[config.mk]
export PLATFORM = ihp-sg13g2
export DESIGN_NAME = uart_rx
export DESIGN_NICKNAME = d
export VERILOG_FILES = /design/src/rtl/uart_rx.sv
export SDC_FILE = /design/constraint.sdc
export NUM_CORES = 1
export LEC_CHECK = 0
export BUFFER_PORTS_ARGS = -buffer_cell sg13g2_buf_2
export CAP_MARGIN = 20
export CORE_MARGIN = 35
export CORE_UTILIZATION = 63
export CTS_BUF_LIST = sg13g2_buf_8
export DETAILED_ROUTE_END_ITERATION = 7
export HOLD_SLACK_MARGIN = 0.06
export PLACE_DENSITY = 0.88
export SETUP_SLACK_MARGIN = 0.15
export SLEW_MARGIN = 20
export SYNTH_ARGS = -nofsm -noshare
export SYNTH_HDL_FRONTEND = slang
export SYNTH_SLANG_ARGS = --single-unit
[constraint.sdc]
create_clock -name i_clk -period 1.9 [get_ports i_clk]
set_clock_uncertainty 0.2 [all_clocks]
set_input_delay 0.285 -clock i_clk [delete_from_list [all_inputs] [get_ports i_clk]]
set_output_delay 0.285 -clock i_clk [all_outputs]
set_load 0.01 [all_outputs]
[src/rtl/uart_rx.sv]
// uart_rx: 8-N-1 serial receiver for a line that is already synchronised
// to i_clk. The start bit is confirmed at its midpoint, and every later bit
// is sampled one bit-time after that. Each received byte waits in a
// single-entry holding register until the consumer acknowledges it.
module uart_rx #(
    parameter int CLKS_PER_BIT = 16
) (
    input  logic       i_clk,
    input  logic       i_rst,
    input  logic       i_synchLine,
    input  logic       i_ack,
    output logic [7:0] o_data,
    output logic       o_valid,
    output logic       o_frameErr,
    output logic       o_overrun,
    output logic       o_busy
);

    localparam int CNT_W = $clog2(CLKS_PER_BIT);

    // Counter value at the midpoint of the start bit.
    localparam logic [CNT_W-1:0] HALF_LAST = CNT_W'(CLKS_PER_BIT / 2 - 1);
    // Counter value one full bit-time after the previous sample point.
    localparam logic [CNT_W-1:0] BIT_LAST  = CNT_W'(CLKS_PER_BIT - 1);

    typedef enum logic [2:0] {
        IDLE,
        START,
        DATA,
        STOP,
        BREAK
    } state_t;

    state_t           state_reg;
    logic [CNT_W-1:0] cnt_reg;
    logic [2:0]       index_reg;
    logic [7:0]       shift_reg;
    logic [7:0]       data_reg;
    logic             valid_reg;
    logic             frame_err_reg;
    logic             overrun_reg;

    logic             half_tick;
    logic             bit_tick;
    logic             good_frame;

    // Sample-point strobes and the good-frame qualifier that feeds the holding register.
    assign half_tick  = (cnt_reg == HALF_LAST);
    assign bit_tick   = (cnt_reg == BIT_LAST);
    assign good_frame = (state_reg == STOP) && bit_tick && i_synchLine;

    // Receive FSM, holding register and status flags, all in one registered process.
    always_ff @(posedge i_clk or posedge i_rst) begin
        if (i_rst) begin
            state_reg     <= IDLE;
            cnt_reg       <= '0;
            index_reg     <= '0;
            shift_reg     <= '0;
            data_reg      <= '0;
            valid_reg     <= 1'b0;
            frame_err_reg <= 1'b0;
            overrun_reg   <= 1'b0;
        end else begin
            // The frame error flag is a single-cycle pulse.
            frame_err_reg <= 1'b0;

            // A completing frame takes priority over a plain acknowledge.
            // An acknowledge on the same edge frees the slot for the new byte.
            if (good_frame) begin
                if (!valid_reg || i_ack) begin
                    data_reg  <= shift_reg;
                    valid_reg <= 1'b1;
                end else begin
                    overrun_reg <= 1'b1;
                end
            end else if (i_ack) begin
                valid_reg   <= 1'b0;
                overrun_reg <= 1'b0;
            end

            case (state_reg)
                IDLE: begin
                    if (!i_synchLine) begin
                        state_reg <= START;
                        cnt_reg   <= '0;
                    end
                end

                START: begin
                    if (half_tick) begin
                        cnt_reg <= '0;
                        if (!i_synchLine) begin
                            state_reg <= DATA;
                            index_reg <= '0;
                        end else begin
                            // The line went high again before mid-bit, so this was a glitch.
                            state_reg <= IDLE;
                        end
                    end else begin
                        cnt_reg <= cnt_reg + CNT_W'(1);
                    end
                end

                DATA: begin
                    if (bit_tick) begin
                        shift_reg[index_reg] <= i_synchLine;
                        cnt_reg              <= '0;
                        if (index_reg == 3'd7) begin
                            state_reg <= STOP;
                        end else begin
                            index_reg <= index_reg + 3'd1;
                        end
                    end else begin
                        cnt_reg <= cnt_reg + CNT_W'(1);
                    end
                end

                STOP: begin
                    if (bit_tick) begin
                        cnt_reg <= '0;
                        if (i_synchLine) begin
                            state_reg <= IDLE;
                        end else begin
                            // Low stop bit: drop the byte and wait out the break.
                            frame_err_reg <= 1'b1;
                            state_reg     <= BREAK;
                        end
                    end else begin
                        cnt_reg <= cnt_reg + CNT_W'(1);
                    end
                end

                BREAK: begin
                    if (i_synchLine) begin
                        state_reg <= IDLE;
                    end
                end

                default: begin
                    state_reg <= IDLE;
                    cnt_reg   <= '0;
                end
            endcase
        end
    end

    assign o_data     = data_reg;
    assign o_valid    = valid_reg;
    assign o_frameErr = frame_err_reg;
    assign o_overrun  = overrun_reg;
    assign o_busy     = (state_reg != IDLE);

endmodule

-- After elaboration in Yosys (flattened, before gate mapping)
Index checks and enable logic that the tools add are counted.
Widths: inputs -> output; s select.
- magnitude comparators: 2
- reductions and logical operators: 17
- mux-type cells: 29
- bitwise gates (word level): 1
- $add $sub $neg: 2
- equality and inequality tests: 17
- operators by type and width (cell ; number):
    $mux 3 ; 11
    $ne 2x2->1 const B ; 9
    $pmux 4 s4 ; 1
    $pmux 3 s5 ; 1
    $mux 4 ; 3
    $reduce_and 2->1 ; 5
    $mux 1 ; 9
    $bwmux 8 ; 1
    $eq 3x2->1 const B ; 2
    $eq 3x3->1 const B ; 2
    $pmux 3 s2 ; 1
    $reduce_and 6->1 ; 1
    $reduce_and 5->1 ; 1
    $add 4x1->4 const B ; 1
    $eq 4x3->1 const B ; 1
    $eq 4x4->1 const B ; 1
    $lt 3x4->1 const B ; 1
    $reduce_bool 2->1 ; 2
    $add 3x1->3 const B ; 1
    $demux 1 s3 ; 1
    $eq 3x1->1 const B ; 1
    $ge 3x1->1 const B ; 1
    $logic_and 1x1->1 ; 3
    $logic_not 3->1 ; 1
    other kinds (7) ; 7
- input port bits: 4
- output and inout port bits: 12
- register bits after elaboration: 29

-- Longest topological paths before layout
Gate-level depths: netlist of run 1.
- word-level depth: 5
- gate-level depth with buffers: 6
- gate-level depth less buffers: 4

-- Least setup slack after synthesis of run 1
No wires, ideal clock.
- path type: reg-to-reg
- start point: register state_reg[0]
- end point: register data_reg[0] (netlist: o_data[0])
- period minus slack after synthesis: 1267 ps
- library setup time: 122 ps
- data required time: 1578 ps
- cell stages (with the launch flop): 6
- slack: 633 ps
- path buffers: 1
- arrival time: 945 ps
- cell sequence: dfrbpq_1 nor2b_1 nand4_1 nor2b_2 buf_8 mux2_1
- longest elaborated chain between the ends: 4
- RTL lines (what ; RTL line ; RTL):
    start: declaration ; 34 ; state_t state_reg;
    start signal: assignment ; 55 ; state_reg <= IDLE;
    start signal: assignment ; 84 ; state_reg <= START;
    start signal: assignment ; 93 ; state_reg <= DATA;
    $eq 3x2->1 ; 50 ; assign good_frame = (state_reg == STOP) && bit_tick && i_synchLine;
    $logic_and 1x1->1 (2 in series) ; 50 ;
    $reduce_and 2->1 (no source line) ; -- ;
    end signal: assignment ; 71 ; data_reg <= shift_reg;
    end: declaration ; 38 ; logic [7:0] data_reg;
Every way passes these cells.
A chain may end at the register's enable or synchronous reset.

-- Worst setup path in the final report of run 1
- start point: register state_reg[0]
- end point: register shift_reg[1]
- longest elaborated chain between the ends: 2
- RTL lines (what ; RTL line ; RTL):
    $eq 3x2->1 ; 81 ; case (state_reg)
    $reduce_and 2->1 (no source line) ; -- ;
    end signal: indexed assignment ; 106 ; shift_reg[index_reg] <= i_synchLine;
    end: declaration ; 37 ; logic [7:0] shift_reg;
Every way passes these cells.

==> results.yml, run 1 <==
status:
  status: "finished clean"
die:
  ios: 16
  n_tap_cell: 0
  rows: 15
  die_height_um: 133
  chipWidth_um: 133
  start_util_pct: 70.5
  design.core.area_um2: 3570
  die_area_um2: 17700
sta:
  period_share_pct: 79.2
  setup_tns_ns: 0
  slew_headroom_pct: 87.5
  final_max_slew_viol_count: 0
  setup_viol_count_final: 0
  finalHoldViolations: 0
  drv_fanout: 0
  period_needed_ns: 1.50
  rsz0062_at_grt: "false"
  worst_slew_pin_slew_ns: 0.315
  fmax_ghz: 0.665
detailed_routing:
  drc: 0
  wirelength_mm: 4.50
  dr.pass1.iters: 4
  num_vias: 1074
  wire_per_inst_um: 28.3
  drtIter0Drc: 53
  vias_per_cell: 6.75
  postRouteAntennaNets: 0
clocking:
  clockBufferDepth: 2
  htree_levels: 3
  cts_root_buffer: "buf_8"
  cts_buffers: 9
  insertion_delay_ns: 0.16
  cts_resized: 0
  cts.sinks: 29
  post-cts-setup-buffer-count: 0
  clk_pin_slew_ns: 0.03
  cts_tree: "built"
  cts_hold_buf: 0
pwr:
  power.density_nw_per_um2: 618
  leakage_uw: 0.0675
  vdd_ir_drop_max_v: 0.00881
setup_path:
  critPathKind: "reg -> reg"
  critPathLaunch: "state_reg[0]$_DFFE_PP0P_"
  timing.rr.end: "shift_reg[1]$_DFFE_PP0P_"
  ff2ff_setup_slack_ns: 0.40
  worstSetupStartpointType: "register"
  critPathCaptureType: "register"
  reg2regPathDepth: 5
  arrival_ns: 1.35
  critical_path.max_fanout: 8
  critical_path_required_ns: 1.74
  r2r_start: "state_reg[0]$_DFFE_PP0P_"
global_routing:
  grt_max_degree: 9
  grt_pass1_vias: 999
  grt_pass1_wl_mm: 6.70
  grt_overflow_total: 0
  antenna_found_initial: 0
  grt_util_all_layers_pct: 3.45
worst_hold_path:
  min_delay_worst_endpoint: "state_reg[2]$_DFFE_PP0P_"
  hold_class: "in -> reg"
  worstHoldStart: "i_synchLine"
  min_path_cells: 2
logic_synthesis:
  ys_warn_count: 1
  post-synth-top-count-cell: "dfrbpq_1"
  yosys-top-cells-area: "dfrbpq_1, mux2_1, nor2_1"
  synth-main-ff-cell: "dfrbpq_1"
  synth_common_cells: "dfrbpq_1, mux2_1, nor2_1"
  yosysUniqueCellTypes: 25
  synth_seq_cells: 29
  synth_nets: 132
  syn_inst: 128
  yosysTopAreaCellShare_pct: 56.5
  yosysSeqAreaShare_pct: 56.5
  syn_area_um2: 2510
  syn_avg_cell_area_um2: 19.6
  yosysTopAreaCell: "dfrbpq_1"
placed_design:
  port_buffers: 15
  placed_area_um2: 2630
  place.gp.congestion: 0.470
  dp_hpwl_mm: 3.36
final_layout:
  fin_area_um2: 2860
  antenna_cells: 0
  nFillCells: 118
  num-nets-final: 162
  layout-drive-gt1-share_pct: 17.0
  area_delta_synth_final_pct: 13.7
job:
  maxCapViolCount: 0
[where the power goes]
part	total, uW	internal, uW	switching [uW]
Combinational	244	103	141
Clock	532	351	181
Sequential	989	933	55.8
[per-layer routing]
layer / vias up / GRT usage [%] / routed length, um
Metal2: 505 / 9.41 / 2640
Metal4: 0 / 0.125 / 193
Metal3: 41 / 4.76 / 1670
Metal5: - / 0 / 0
Metal1: 528 / - / -
[layout by cell type (no fill, tap or decap), drive strengths merged, types with 5 or more instances in the layout]
cell type | Yosys | layout
nand4 | 7 | 7
nand2 | 8 | 8
nor3 | 6 | 6
and2 | 5 | 5
o21ai | 8 | 8
mux2 | 16 | 16
nand2b | 6 | 6
dfrbpq | 29 | 29
buf | 4 | 32
nor2 | 13 | 13
inv | 5 | 8
[cells by family (layout without fill, tap and decap cells)]
kind of cell,Yosys count,in the layout,synth area share (%)
buffers and inverters,9,40,4.19
xor gates and xnor gates,2,2,1.16
AOI/OAI and AO/OA,14,14,5.63
muxes,16,16,11.6
DFF,29,29,56.5
and+or+nand+nor,58,58,20.9
[final cells by class]
class                      instances  area (um^2)  share of cell area, %
clock buffer                       9          212                   7.43
sequential                        29         1420                   49.7
multi-input combinational         90          987                   34.5
timing repair buffer              23          194                   6.79
clock inverter                     3         16.3                  0.571
inverter                           5         27.2                  0.952
[worst max-delay path by stage]
stage | end | slack [ns] | cells after the start
after floorplan | o_data[0]$_DFFE_PP0P_ | 0.63 | 5
after global placement | o_data[6]$_DFFE_PP0P_ | 0.50 | 4
after detailed placement | o_data[1]$_DFFE_PP0P_ | 0.44 | 4
after CTS | o_data[3]$_DFFE_PP0P_ | 0.41 | 4
after global routing | o_data[3]$_DFFE_PP0P_ | 0.32 | 4
final | shift_reg[1]$_DFFE_PP0P_ | 0.40 | 5
[critical path, stage by stage (launching register included)]
cell,delay [ns]
dfrbpq_1,0.18
buf_1,0.14
nor2_2,0.11
nand4_1,0.31
nor3_1,0.23
mux2_1,0.21
[stage by stage]
step                      power [uW]  hold slack [ns]  util, %  worst slack, ns  std cells
after global routing            1820           0.0974     80.2            0.322        159
after global placement          1220            0.102     73.7            0.499        147
after CTS                       1770           0.0877     80.2            0.411        159
final                           1760           0.0952     80.2            0.396        159
after detailed placement        1230            0.111     73.7            0.441        147
after floorplan                 1170           0.0954        -            0.633        128
No activity file was read; power rests on OpenSTA's default activity.
==> run 2: changes to the inputs <==
- CORE_UTILIZATION: 63 -> 53
- PLACE_DENSITY: 0.88 -> 0.79
- clock period: 1.9 -> 1.21 ns (I/O delays scaled with it)
==> run 2 against run 1 <==
  * The flow now finishes with violations (setup timing)
  * Worst setup slack worse by 0.40 ns
  * Worst hold slack worse by 0.027 ns
  * Final area is 17% higher
  * Via count is 13% higher
  * Total power is 78% higher
  * Register-to-register slack worse by 0.40 ns
  * Clock power is 62% higher
  * Global-route usage hardly changed
  * Utilization is 4.3 points lower
  * Highest routed layer unchanged
==> results.yml, run 2 (same netlist as run 1, synthesis figures left out) <==
detailed_routing:
  dr.pass1.iters: 4
  wire_per_inst_um: 26.7
  drc: 0
  vias_per_cell: 6.15
  drtIter0Drc: 68
  wirelength_mm: 5.26
  postRouteAntennaNets: 0
  num_vias: 1211
final_layout:
  num-nets-final: 196
  antenna_cells: 0
  layout.cells.most_common: "buf_2"
  nFillCells: 158
  post-route-util_pct: 75.8
  area_delta_synth_final_pct: 33.1
  layout_common_cells: "buf_2, dfrbpq_1, buf_1, mux2_1, buf_8"
  layout-drive-gt1-share_pct: 36.0
placed_design:
  dp_slack_ns: -0.00519
  place.gp.congestion: 0.453
  dp_hpwl_mm: 3.46
  port_buffers: 15
setup_path:
  ff2ff_setup_slack_ns: -0.0002
  critPathLaunch: "state_reg[0]$_DFFE_PP0P_"
  critPathSlowestCell: "dfrbpq_2"
  reg2regPathDepth: 7
  r2r_start: "state_reg[0]$_DFFE_PP0P_"
  critical_path.max_fanout: 3
  critPathBufInv: 3
  critPathKind: "reg -> reg"
  slowest_delay_ns: 0.21
  arrival_ns: 1.04
  worstPathCellList: "buf_2 > buf_1 > nand4_1 > buf_2 > nor2_1 > nor2_1 > nor3_2"
  worstSetupStartpointType: "register"
  critPathCaptureType: "register"
  critical_path_required_ns: 1.04
  path_delay_family: "simple AND/OR/NAND/NOR gates"
  timing.rr.end: "state_reg[1]$_DFFE_PP0P_"
pwr:
  finalPower_uw: 3140
  vdd_ir_drop_max_v: 0.00861
  power.density_nw_per_um2: 940
  leakage_uw: 0.0991
global_routing:
  use_metal2_pct: 9.80
  grt_pass1_wl_mm: 7.51
  grt_util_all_layers_pct: 3.49
  grt_pass1_vias: 1139
  antenna_found_initial: 0
  grt_overflow_total: 0
  top_usage_layer: "Metal2"
  grt_max_degree: 9
  use_metal3_pct: 4.65
  groute.layer.metal4.usage_pct: 0.0454
status:
  status: "finished with violations"
  failed_checks: "setup timing"
sta:
  rsz0062_at_grt: "true"
  finalHoldViolations: 0
  period_share_pct: 100
  fmax_ghz: 0.826
  final_max_slew_viol_count: 0
  slew_headroom_pct: 91.9
  setup_viol_count_final: 1
  drv_fanout: 0
  period_needed_ns: 1.21
  layout_setup_ws_ns: -0.000243
  worst_slew_pin_slew_ns: 0.204
job:
  maxCapViolCount: 0
worst_hold_path:
  min_delay_worst_endpoint: "o_overrun$_DFFE_PP0P_"
  hold_class: "in -> reg"
  worstHoldStart: "i_ack"
  min_path_cells: 3
clocking:
  insertion_delay_ns: 0.17
  cts.sinks: 29
  htree_levels: 3
  cts_root_buffer: "buf_8"
  cts_tree: "built"
  cts_buffers: 9
  clockBufferDepth: 2
  clk_pin_slew_ns: 0.03
die:
  chipWidth_um: 139
  n_tap_cell: 0
  rows: 17
  ios: 16
  die_area_um2: 19300
  design.core.area_um2: 4410
  start_util_pct: 57.0
  die_height_um: 139
## run 2: changes by cell type in the layout (fill, tap and decap cells not counted), sizes merged
cell / before / now
dlygate4sd3: 0 / 1
inv: 8 / 12
buf: 32 / 65
## run 2: worst max path at each step
stage                                    end  slack (ns)  depth (start not counted)
floorplan              o_data[0]$_DFFE_PP0P_      -0.002                          6
global placement    index_reg[2]$_DFFE_PP0P_        0.04                          4
detailed placement    cnt_reg[3]$_DFFE_PP0P_      -0.005                          6
CTS                    o_data[2]$_DFFE_PP0P_        0.04                          5
global route           o_data[2]$_DFFE_PP0P_       -0.04                          5
finish              state_reg[1]$_DFFE_PP0P_     -0.0002                          7
## run 2: timing repair
action                                  4_1_cts  5_1_grt
endpoints found under the setup margin       27       29
endpoints found under the hold margin         1        0
resized for setup                            28       12
pin swaps                                    15       11
hold buffers                                  1        0
setup buffers                                15        6
## run 2: area by class of cell
cell class	count	area [um^2]	area share [%]
Clock buffer	9	212	6.35
Clock inverter	7	38.1	1.14
Inverter	5	29.0	0.868
Multi-Input combinational cell	90	1050	31.5
Sequential cell	29	1430	42.8
Timing Repair Buffer	57	581	17.4
## run 2: worst register-to-register path: stages (launching register included)
cell and delay [ns]:
dfrbpq_2 0.21, buf_2 0.10, buf_1 0.09, nand4_1 0.13, buf_2 0.13, nor2_1 0.08, nor2_1 0.05, nor3_2 0.09
## run 2: layer usage
metal   wire length [um]  vias up  share of wire [%]
Metal1                 -      606                  -
Metal2              2990      547                 57
Metal3              1930       58                 37
Metal4               342        0                6.5
Metal5                 0        -                  0
## run 2: where the power goes
group	internal, uW	switching [uW]
clock	562	298
combinational	382	352
sequential	1480	69.0
total	2420	719
## run 2: stage by stage
stage | TNS [ns] | hold slack [ns] | cells | cell area [um^2]
floorplan | -0.0193 | 0.0944 | 128 | 2520
global placement | 0 | 0.100 | 159 | 2750
detailed placement | -0.00519 | 0.105 | 159 | 2750
CTS | 0 | 0.0638 | 191 | 3240
global route | -0.297 | 0.0661 | 197 | 3340
finish | -0.000243 | 0.0680 | 197 | 3340
